===== src/rtl/addsub_pkg.sv =====
// Shared types for the pipelined adder/subtractor: op encoding and the
// per-stage control record that travels alongside the data segments.
package addsub_pkg;

  typedef enum logic [1:0] {
    OP_NOP  = 2'b00,
    OP_ADD  = 2'b01,
    OP_SUB  = 2'b10,
    OP_RSVD = 2'b11
  } addsub_op_t;

  // Width-independent part of a stage record. The width-dependent part
  // (partial result, pending operands) is added inside addsub_pipe, where
  // WIDTH is known.
  typedef struct packed {
    logic       valid;
    addsub_op_t op;
    logic       a_msb;
    logic       b_msb;
    logic       carry;
  } addsub_ctl_t;

  // ADD and SUB produce flags; NOP and the reserved code just pass a through.
  function automatic logic op_is_arith(addsub_op_t op);
    return (op == OP_ADD) || (op == OP_SUB);
  endfunction

endpackage


===== src/rtl/addsub_seg.sv =====
// Combinational segment adder: one WIDTH/STAGES-bit slice of the carry chain.
module addsub_seg #(
  parameter int W = 8
) (
  input  logic [W-1:0] a,
  input  logic [W-1:0] b,
  input  logic         cin,
  output logic [W-1:0] sum,
  output logic         cout
);

  // Widen by one bit so the segment carry falls out of the sum.
  assign {cout, sum} = {1'b0, a} + {1'b0, b} + {{W{1'b0}}, cin};

endmodule


===== src/rtl/addsub_pipe.sv =====
// Pipelined adder/subtractor. Each stage resolves one segment of the carry
// chain; the whole pipe advances together and stalls on output back-pressure.
module addsub_pipe
  import addsub_pkg::*;
#(
  parameter int WIDTH  = 32,
  parameter int STAGES = 4
) (
  input  logic             clk,
  input  logic             rst,
  input  logic             in_valid,
  output logic             in_ready,
  input  logic [WIDTH-1:0] a,
  input  logic [WIDTH-1:0] b,
  input  logic [1:0]       op,
  input  logic             carry_in,
  output logic             out_valid,
  input  logic             out_ready,
  output logic [WIDTH-1:0] data_out,
  output logic             carry_out,
  output logic             overflow,
  output logic             zero,
  output logic             out_en
);

  localparam int SEG = WIDTH / STAGES;

  // res fills from the top and shifts down one segment per stage, so after
  // the last stage it holds the full result in natural order. pa/pb shift
  // down the same way, so every stage reads its segment from the low bits.
  typedef struct packed {
    addsub_ctl_t      ctl;
    logic [WIDTH-1:0] res;
    logic [WIDTH-1:0] pa;
    logic [WIDTH-1:0] pb;
  } stage_t;

  stage_t           src     [STAGES];
  stage_t           nxt     [STAGES];
  stage_t           st      [STAGES];
  logic [SEG-1:0]   seg_sum [STAGES];
  logic             seg_cout[STAGES];
  stage_t           last;
  addsub_op_t       in_op;
  logic             adv;
  logic             is_add;
  logic             is_sub;

  assign adv      = !out_valid || out_ready;
  assign in_ready = adv;

  // Stage inputs: stage 0 takes the conditioned operands, later stages take
  // the previous stage register. SUB is a + ~b + !carry_in; NOP adds zero.
  always_comb begin
    in_op  = addsub_op_t'(op);
    src[0] = '0;
    src[0].ctl.valid = in_valid;
    src[0].ctl.op    = in_op;
    src[0].ctl.a_msb = a[WIDTH-1];
    src[0].ctl.b_msb = b[WIDTH-1];
    src[0].pa        = a;
    case (in_op)
      OP_ADD: begin
        src[0].pb        = b;
        src[0].ctl.carry = carry_in;
      end
      OP_SUB: begin
        src[0].pb        = ~b;
        src[0].ctl.carry = !carry_in;
      end
      default: begin
        src[0].pb        = '0;
        src[0].ctl.carry = 1'b0;
      end
    endcase
    for (int k = 1; k < STAGES; k++) begin
      src[k] = st[k-1];
    end
  end

  for (genvar g = 0; g < STAGES; g++) begin : g_seg
    addsub_seg #(.W(SEG)) u_seg (
      .a    (src[g].pa[SEG-1:0]),
      .b    (src[g].pb[SEG-1:0]),
      .cin  (src[g].ctl.carry),
      .sum  (seg_sum[g]),
      .cout (seg_cout[g])
    );
  end

  // Next stage contents: merge the new segment into the result, retire it
  // from the pending operands, and forward the segment carry.
  always_comb begin
    for (int k = 0; k < STAGES; k++) begin
      nxt[k]           = src[k];
      nxt[k].ctl.carry = seg_cout[k];
      nxt[k].res       = (src[k].res >> SEG) | (WIDTH'(seg_sum[k]) << (WIDTH - SEG));
      nxt[k].pa        = src[k].pa >> SEG;
      nxt[k].pb        = src[k].pb >> SEG;
    end
  end

  // Stage registers: cleared on reset (drops in-flight ops), held on stall.
  always_ff @(posedge clk or posedge rst) begin
    if (rst) begin
      for (int k = 0; k < STAGES; k++) st[k] <= '0;
    end else if (adv) begin
      for (int k = 0; k < STAGES; k++) st[k] <= nxt[k];
    end
  end

  // Outputs decode only the last stage register, so there is no path from
  // a/b, and everything reads zero straight out of reset.
  assign last      = st[STAGES-1];
  assign is_add    = last.ctl.op == OP_ADD;
  assign is_sub    = last.ctl.op == OP_SUB;
  assign out_valid = last.ctl.valid;
  assign data_out  = last.res;
  assign carry_out = out_valid && ((is_add && last.ctl.carry) || (is_sub && !last.ctl.carry));
  assign overflow  = out_valid && (last.res[WIDTH-1] != last.ctl.a_msb) &&
                     ((is_add && (last.ctl.a_msb == last.ctl.b_msb)) ||
                      (is_sub && (last.ctl.a_msb != last.ctl.b_msb)));
  assign zero      = out_valid && (last.res == '0);
  assign out_en    = out_valid && op_is_arith(last.ctl.op);

endmodule


===== config.mk =====
export PLATFORM = asap7
export DESIGN_NAME = addsub_pipe
export DESIGN_NICKNAME = d
export VERILOG_FILES = /design/src/rtl/addsub_pkg.sv /design/src/rtl/addsub_seg.sv /design/src/rtl/addsub_pipe.sv
export SDC_FILE = /design/constraint.sdc
export NUM_CORES = 1
export LEC_CHECK = 0
export BUFFER_PORTS_ARGS = -buffer_cell BUFx2_ASAP7_75t_R
export CAP_MARGIN = 40
export CORE_UTILIZATION = 45
export CORNER = TC
export DETAILED_ROUTE_END_ITERATION = 10
export PLACE_DENSITY = 0.66
export SLEW_MARGIN = 25
export SYNTH_ARGS = -nofsm -noshare
export SYNTH_HDL_FRONTEND = slang
export SYNTH_HIERARCHICAL = 1
export SYNTH_MINIMUM_KEEP_SIZE = 0
export SYNTH_SLANG_ARGS = --single-unit

===== constraint.sdc =====
# times in ps, capacitances in fF
create_clock -name clk -period 668 [get_ports clk]
set_clock_uncertainty 20 [all_clocks]
set_input_delay 33.4 -clock clk [delete_from_list [all_inputs] [get_ports clk]]
set_output_delay 33.4 -clock clk [all_outputs]
set_load 0.5 [all_outputs]

### Yosys cells after proc, flatten, opt, wreduce, memory -nomap -nowiden

Cells that the tools add are included.

* logic and storage cells: 68
* input port bits: 71
* output and inout bits: 38
* register bits: 224

* reductions and logical operators: 17
* add/subtract/negate cells: 8
* bitwise operators: 4
* equal/unequal tests: 7
* muxes and demuxes: 2

Operators by type and width (number)
* $or A24 B32 Y32: 3
* $pmux W32 S2: 1
* $add A8 B8 Y9: 4
* $add A9 B1 Y9: 4
* $logic_not A32 Y1: 1
* $not A32 Y32: 1
* $logic_and A1 B1 Y1: 9
* $eq A2 B1 Y1 const B: 2
* $eq A2 B2 Y1 const B: 2
* $logic_or A1 B1 Y1: 4
* $logic_not A1 Y1: 3
* $ne A1 B1 Y1: 2
* $pmux W1 S2: 1
* $eq A1 B1 Y1: 1

### Depth between registers and ports, before layout

Gate-level depths: netlist of the first run.

* depth in word-level cells: 4
* gate-level depth with buffers: 14

### Hierarchy

The synthesis of the first run kept the hierarchy.

By module, submodules not included
* addsub_pipe: times used 1, cells each 849, area each 130.462 sq um, seq. area each 74.679 sq um
* addsub_seg (g_seg[0].u_seg ...): times used 2, cells each 46, area each 5.628 sq um, seq. area each 0.000 sq um
* addsub_seg (g_seg[2].u_seg ...): times used 2, cells each 40, area each 5.030 sq um, seq. area each 0.000 sq um

### Worst setup path after synthesis of the first run

Ideal clock, no wire load.

* path kind: input to register
* from: input op[0]
* to: register src[298] (netlist name)
* path slack: 248.0 ps
* arrival time: 380.7 ps
* buffers on the path: 2
* stages: 14
* setup time: 19.3 ps
* cell sequence: BUFx3 > OR2x2 > BUFx2 > NOR2x1 > AO21x1 > FAx1 > INVx3 > FAx1 > INVx1 > MAJx2 > MAJx2 > AO21x1 > XOR2x2 > AO21x1

RTL lines
* start: declaration: line addsub_pipe.sv:15 `input logic [1:0] op,`

### Final worst setup path of the first run

* from: register out_valid (netlist name)
* to: output in_ready

* word-level cells in the longest chain between the ends: 2

Ends and longest elaborated chain
* $logic_not A1 Y1: line addsub_pipe.sv:49 `assign adv = !out_valid || out_ready;`
* $logic_or A1 B1 Y1: line addsub_pipe.sv:49
* end: declaration: line addsub_pipe.sv:12 `output logic in_ready,`

Every way passes these cells.

==> results of run 1 <==
## layout by cell type, fill, tap and decap left out, types with 5 or more instances in the layout
master,count
FAx1,8
XOR2x2,25
OR3x1,5
AOI21x1,44
AND4x1,7
BUFx10,18
NOR2x1,82
INVx1,114
OR2x2,5
MAJx2,24
AO221x1,23
OA21x2,92
XNOR2x2,16
NAND2x1,69
OA211x2,7
AND3x1,13
DFFASRHQNx1,197
TIEHIx1,197
AO21x1,85
INVx2,5
BUFx2,296
AND2x2,81
## worst register-to-register path, stage by stage, from the launching register on
cell         delay, ps
DFFASRHQNx1         73
NOR2x2              31
INVx11              20
BUFx24              42
BUFx10              76
BUFx3               97
NOR2x1              16
AO21x1              17
BUFx2               17
## per-stage QoR
step	utilization	total power [W]	area (um2)	cells
floorplan	-	0.00139	160	1217
global placement	0.503	0.00145	167	1381
detailed placement	0.503	0.00146	167	1381
CTS	0.560	0.00176	185	1596
global route	0.566	0.00183	187	1605
finish	0.566	0.00176	187	1605
## synth_stat cells
cell type / instances / area (um2)
DFFASRHQNx1: 197 / 74.7
INVx1: 115 / 5.03
OA21x2: 92 / 9.39
AO21x1: 85 / 7.44
NOR2x1: 82 / 7.17
AND2x2: 81 / 7.09
NAND2x1: 69 / 6.04
BUFx2: 67 / 4.88
AOI21x1: 44 / 5.13
XOR2x2: 25 / 4.01
MAJx2: 24 / 3.15
AO221x1: 23 / 3.35
XNOR2x2: 16 / 2.57
BUFx3: 14 / 1.22
AND3x1: 13 / 1.14
FAx1: 8 / 1.63
AND4x1: 7 / 0.714
OA211x2: 7 / 0.816
INVx2: 5 / 0.292
OR2x2: 5 / 0.437
OR3x1: 5 / 0.437
AOI211x1: 4 / 0.700
OR2x4: 4 / 0.467
XNOR2x1: 4 / 0.700
XOR2x1: 4 / 0.700
AND5x1: 3 / 0.350
INVx3: 3 / 0.219
AND2x4: 2 / 0.292
AO32x1: 2 / 0.233
AOI221x1: 2 / 0.408
MAJx3: 2 / 0.292
OR4x2: 2 / 0.233
AND4x2: 1 / 0.117
BUFx4f: 1 / 0.117
BUFx6f: 1 / 0.146
NOR2x2: 1 / 0.146
TIEHIx1: 1 / 0.0437
## cells by family after synthesis
group,after synthesis,synth area share
AND/OR/NAND/NOR,275,0.162
AO/OA/AOI/OAI,259,0.181
buffers and inverters,206,0.0785
flip-flops,197,0.492
XOR/XNOR,49,0.0525
adder cells (fa/ha/maj),34,0.0334
other,1,0.000288
## power breakdown
part / total, W / switching, W / internal [W]
Sequential: 0.000662 / 0.0000942 / 0.000567
Clock: 0.000271 / 0.000136 / 0.000136
Combinational: 0.000828 / 0.000375 / 0.000453
Total: 0.00176 / 0.000605 / 0.00116
## layout make-up
class / count / area, um2
fillers: 1772 / 144
flip-flops and latches: 197 / 74.7
multi-input cells: 617 / 65.1
repair buffers: 305 / 23.9
tie cells: 197 / 8.62
inverters: 123 / 5.70
clock buffers: 21 / 4.10
well taps: 134 / 3.91
clock inverters: 11 / 1.33
## flip-flops by register name, indices dropped and copies added, names as in the netlist
name / count
src: 98
nxt: 61
last: 5
out_valid: 1
data_out: 32
## worst paths after layout
| kind | slack [ps] | end | from |
|---|---|---|---|
| hold reg to reg | 30 | nxt[97]$_DFFE_PP0P_ | nxt[199]$_DFFE_PP0P_ |
| hold / removal | 4 | src[83]$_DFFE_PP0P_ | out_ready |
| min in group asynchronous | 16 | nxt[249]$_DFFE_PP0P_ | rst |
| max in group asynchronous | 476 | src[79]$_DFFE_PP0P_ | rst |
| setup / recovery | 237 | in_ready | out_valid$_DFFE_PP0P_ |
| setup reg to reg | 241 | nxt[305]$_DFFE_PP0P_ | out_valid$_DFFE_PP0P_ |
## metal layers
metal,GRT usage,vias up
M1,-,3916
M2,0.189,5459
M3,0.160,339
M4,0.0182,76
M5,0.0242,0
M6,0,0
M7,0,-
==> metrics.cfg, run 1 <==
[outcome]
outcome = complete, no violations

[routing]
routed_wl_mm = 2.59
vias_per_cell = 6.10
final_antenna_net_count = 0
drc = 0
wl_m4_um = 155
top_layer = M5
dr.pass1.iters = 4
route.m3.wl_mm = 1.26
wl_m2_mm = 1.09
drt-initial-drc-count = 257
num_vias = 9790
routedWlPerCell_um = 1.61

[critical_path]
slowest_delay_ps = 73
critPathCaptureType = primary output
reg2reg_depth = 8
cp.arrival_ps = 377
cp_num_cells = 5
crit_path_cell_trace = NOR2x2 > INVx11 > BUFx24 > BUFx10 > BUFx2
critPathTopFamily = buffers and inverters
cp_slowest_cell = DFFASRHQNx1
cp_max_fo = 90
crit_type = flop to primary output
path_buf_inv = 4
start_kind = flop
required_ps = 615

[timing]
hold_violations = 0
worst_hold_slack_ps = 3.85
fin_tns_setup_ps = 0
setup_violations = 0
period_needed_ps = 431
finalMaxSlewViolations = 0
setup_ws_ps = 237
relSlewSlack = 0.326
tightest_slew_ps = 216
max_freq_ghz = 2.32
fin_crit_sh = 0.645
rsz0062_at_grt = false

[floorplanning]
die_h_um = 20.4
dieArea_um2 = 415
die_x_um = 20.4
start_util = 0.458
fp-row-count = 67
core_area_um2 = 331
io_pins = 109

[run]
maxCapViolations = 0

[finish]
drive_gt1_frac = 0.413
antennaDiodeCount = 0
nets = 1537
area_growth_pct = 23.4

[placed_design]
dpl_worst_slack_ps = 179
port_buffers = 108
gp_congestion = 0.540
dp_hpwl_mm = 1.72

[synthesis]
yosysSeqAreaShare = 0.492
synth_area_um2 = 152
ys_ff_latch = 197
synth_cell_type_count = 37
avgSynthCellArea_um2 = 0.149
synthCells = 1021
ys_warn_count = 36

[worst_hold_path]
min_path_cells = 6
hold_class = input port to flop

[clock_tree]
cts.sinks = 197
cts_buffer_depth = 2
cts_resized = 0
cts_setup_buffers = 0
clock_latency_ps = 87
cts-root-buf = BUFx4
clk_pin_slew_ps = 20
cts_tree = done
cts_inserted_buffers = 17
htreeDepth = 4
postCtsHoldBufs = 183

[power]
leakage_nw = 122
p_per_area_nw_per_um2 = 9400
ir_worst_vdd_mv = 2.70

[global_routing]
track_usage = 0.0797
grt.overflow.total = 0
grt_pass1_wl_mm = 4.34
grt_pass1_vias = 9315
grt_max_degree = 183

Note: power is estimated with default switching activity, not from simulation.
==> inputs of run 2 (changes only) <==
Settings changed: ABC_AREA from default to 1.
Clock period 668 ps to 450 ps, I/O delays scaled along.
==> run 2 against run 1 <==
- sequential power rose by 49%
- count of clock-buffer cells in the layout shrank 2
- global-route usage up 0.44 points
- wire length rose by 16%
- worst setup slack worse by 200 ps
- via count rose by 15%
- die area rose by 10%
- clock power up 47%
- register-to-register slack lost 200 ps
- highest routed layer unchanged
- combinational power grew 75%
- critical endpoint unchanged
- utilization fell by 0.30 points
- non-clock buffer count increased by 98
==> metrics.cfg, run 2 <==
[floorplanning]
die_h_um = 21.4  ; was 20.4 um
fp-row-count = 71  ; was 67
io_pins = 109  ; unchanged
start_util = 0.456  ; was 0.458
dieArea_um2 = 457  ; was 415 um2
core_area_um2 = 371  ; was 331 um2
die_x_um = 21.4  ; was 20.4 um

[finish]
antennaDiodeCount = 0  ; unchanged
largest_reg_flops = 98  ; unchanged
area_growth_pct = 23.3  ; was 23.4%
layout_common_cells = BUFx2, NOR2x1, DFFASRHQNx1, TIEHIx1, INVx1  ; was BUFx2, DFFASRHQNx1, TIEHIx1
final_common_cell = BUFx2  ; unchanged
nets = 1824  ; was 1,537
drive_gt1_frac = 0.335  ; was 0.413

[synthesis]
synthTopCellsByArea = DFFASRHQNx1, NOR2x1, AO21x1  ; was DFFASRHQNx1, OA21x2, AO21x1
yosysMostFrequentCell = NOR2x1  ; was DFFASRHQNx1
yosysTopAreaCellShare = 0.441  ; was 0.492
async_flop_share = 1.00  ; unchanged
synth.top_cells.by_count = NOR2x1, DFFASRHQNx1, INVx1, AO21x1, NAND2x1  ; was DFFASRHQNx1, INVx1, OA21x2, AO21x1, NOR2x1
synth_area_um2 = 169  ; was 152 um2
ys_warn_count = 36  ; unchanged
synth_flop_cell = DFFASRHQNx1  ; unchanged
synth_cell_type_count = 33  ; was 37
ys_ff_latch = 197  ; unchanged
yosysSeqAreaShare = 0.441  ; was 0.492
synth_top_area_cell = DFFASRHQNx1  ; unchanged
synthCells = 1208  ; was 1,021
avgSynthCellArea_um2 = 0.140  ; was 0.149 um2

[timing]
period_needed_ps = 415
setup_violations = 0  ; unchanged
rsz0062_at_grt = false  ; unchanged
setup_ws_ps = 35.0  ; was 237 ps
max_freq_ghz = 2.41
fin_tns_setup_ps = 0  ; unchanged
tightest_slew_ps = 298  ; was 216 ps
finalMaxSlewViolations = 0  ; unchanged
fin_crit_sh = 0.922
hold_violations = 0  ; unchanged
relSlewSlack = 0.0695  ; was 0.326

[clock_tree]
cts.sinks = 197  ; unchanged
htreeDepth = 4  ; unchanged
clk_pin_slew_ps = 20  ; about the same
cts-root-buf = BUFx4  ; unchanged
cts_tree = done  ; unchanged
clock_latency_ps = 88  ; was 87 ps
cts_buffer_depth = 2  ; unchanged
cts_inserted_buffers = 17  ; unchanged

[routing]
route.m3.wl_mm = 1.57  ; was 1.26 mm
drt-initial-drc-count = 201  ; was 257
routedWlPerCell_um = 1.58  ; was 1.61 um
vias_per_cell = 5.92  ; was 6.10
routed_wl_mm = 3.01  ; was 2.59 mm
final_antenna_net_count = 0  ; unchanged
drc = 0  ; unchanged
num_vias = 11200  ; was 9,790
wl_m2_mm = 1.20  ; was 1.09 mm
wl_m4_um = 168  ; was 155 um
dr.pass1.iters = 6  ; was 4

[global_routing]
grt_pass1_wl_mm = 5.07  ; was 4.34 mm
grt_pass1_vias = 10900  ; was 9,315
grt_max_degree = 90  ; was 183
grt.overflow.total = 0  ; unchanged
track_usage = 0.0841  ; was 0.0797

[critical_path]
critPathCaptureType = primary output  ; unchanged
crit_path_cell_trace = INVx5 > NAND2x2 > BUFx10 > BUFx3 > BUFx2  ; was NOR2x2 > INVx11 > BUFx24 > BUFx10 > BUFx2
cp.arrival_ps = 372  ; was 377 ps
crit_type = flop to primary output  ; unchanged
cp_max_fo = 89  ; was 90
slowest_delay_ps = 99  ; was 73 ps
cp_slowest_cell = DFFASRHQNx1  ; unchanged
start_kind = flop  ; unchanged
required_ps = 408  ; was 615 ps

[placed_design]
port_buffers = 108  ; unchanged
dp_hpwl_mm = 2.11  ; was 1.72 mm
gp_congestion = 0.562  ; was 0.540
dpl_worst_slack_ps = 67.3  ; was 179 ps

[power]
p_per_area_nw_per_um2 = 13600  ; was 9400 nW/um2
leakage_nw = 134  ; was 122 nW
ir_worst_vdd_mv = 4.73  ; was 2.70 mV

[outcome]
outcome = complete, no violations  ; unchanged

[worst_hold_path]
hold_class = input port to asynchronous set/reset pin  ; was input port to flop

[run]
maxCapViolations = 0  ; unchanged

-- run 2: cell count changes after synthesis, moves of 35 or more --
cell	before	now
OAI21x1	0	41
AND2x2	81	9
INVx1	115	184
AO21x1	85	136
NOR2x1	82	214
OA21x2	92	40
NAND2x1	69	104
-- run 2: stage by stage --
step                cell area [um2]  hold slack, ps  std cells   util  power (W)
global placement                182            27.1       1589  0.492    0.00237
global route                    209            1.15       1900  0.563    0.00296
CTS                             209           0.110       1900  0.563    0.00285
floorplan                       178            10.4       1404      -    0.00231
detailed placement              182            27.4       1589  0.492    0.00238
finish                          209            2.00       1900  0.563    0.00284
-- run 2: area by class of cell --
class / count / area (um2)
clock buffers: 19 / 3.75
tie cells: 197 / 8.62
well taps: 142 / 4.14
fillers: 2018 / 162
clock inverters: 13 / 2.20
multi-input cells: 735 / 76.2
repair buffers: 403 / 30.2
flip-flops and latches: 197 / 74.7
inverters: 194 / 8.79
-- run 2: path summary, 6_finish.rpt --
kind / startpoint / depth (start not counted) / to / slack (ps)
setup / recovery: out_valid$_DFFE_PP0P_ / 5 / in_ready / 35
max in group asynchronous: rst / 6 / nxt[140]$_DFFE_PP0P_ / 346
hold reg to reg: nxt[99]$_DFFE_PP0P_ / 1 / last[99]$_DFFE_PP0P_ / 32
hold / removal: rst / 6 / nxt[108]$_DFFE_PP0P_ / 2
min in group clk: b[28] / 7 / nxt[216]$_DFFE_PP0P_ / 4
setup reg to reg: out_valid$_DFFE_PP0P_ / 6 / src[204]$_DFFE_PP0P_ / 46
-- run 2: critical path, delay by kind of cell (launching register included) --
family                 cells  cell delay (ps)
AND/OR/NAND/NOR            1               25
buffers and inverters      4              156
flip-flops                 1               99
-- run 2: timing repair --
action / in CTS / in global routing
setup buffers: 0 / 0
hold buffers: 279 / 0
endpoints found under the hold margin: 149 / 0
-- run 2: cells by family (layout without fill, tap and decap cells) --
group | Yosys count | count (layout) | synth area share
buffers and inverters | 275 | 629 | 0.108
adder cells (fa/ha/maj) | 8 | 8 | 0.00965
AO/OA/AOI/OAI | 302 | 302 | 0.183
flip-flops | 197 | 197 | 0.441
other | 1 | 197 | 0.000259
XOR/XNOR | 57 | 57 | 0.0551
AND/OR/NAND/NOR | 368 | 368 | 0.202
-- run 2: report_power, final --
part | switching, W | internal [W]
Combinational | 0.000762 | 0.000692
Clock | 0.000208 | 0.000190
Sequential | 0.000161 | 0.000824
Total | 0.00113 | 0.00171
-- run 2: metal layers --
layer | GRT usage | share of wire | up-vias
M7 | 0 | 0 | -
M6 | 0 | 0 | 0
M5 | 0.0193 | 0.024 | 0
M4 | 0.0201 | 0.056 | 74
M3 | 0.179 | 0.52 | 368
M2 | 0.191 | 0.40 | 6242
M1 | - | - | 4562
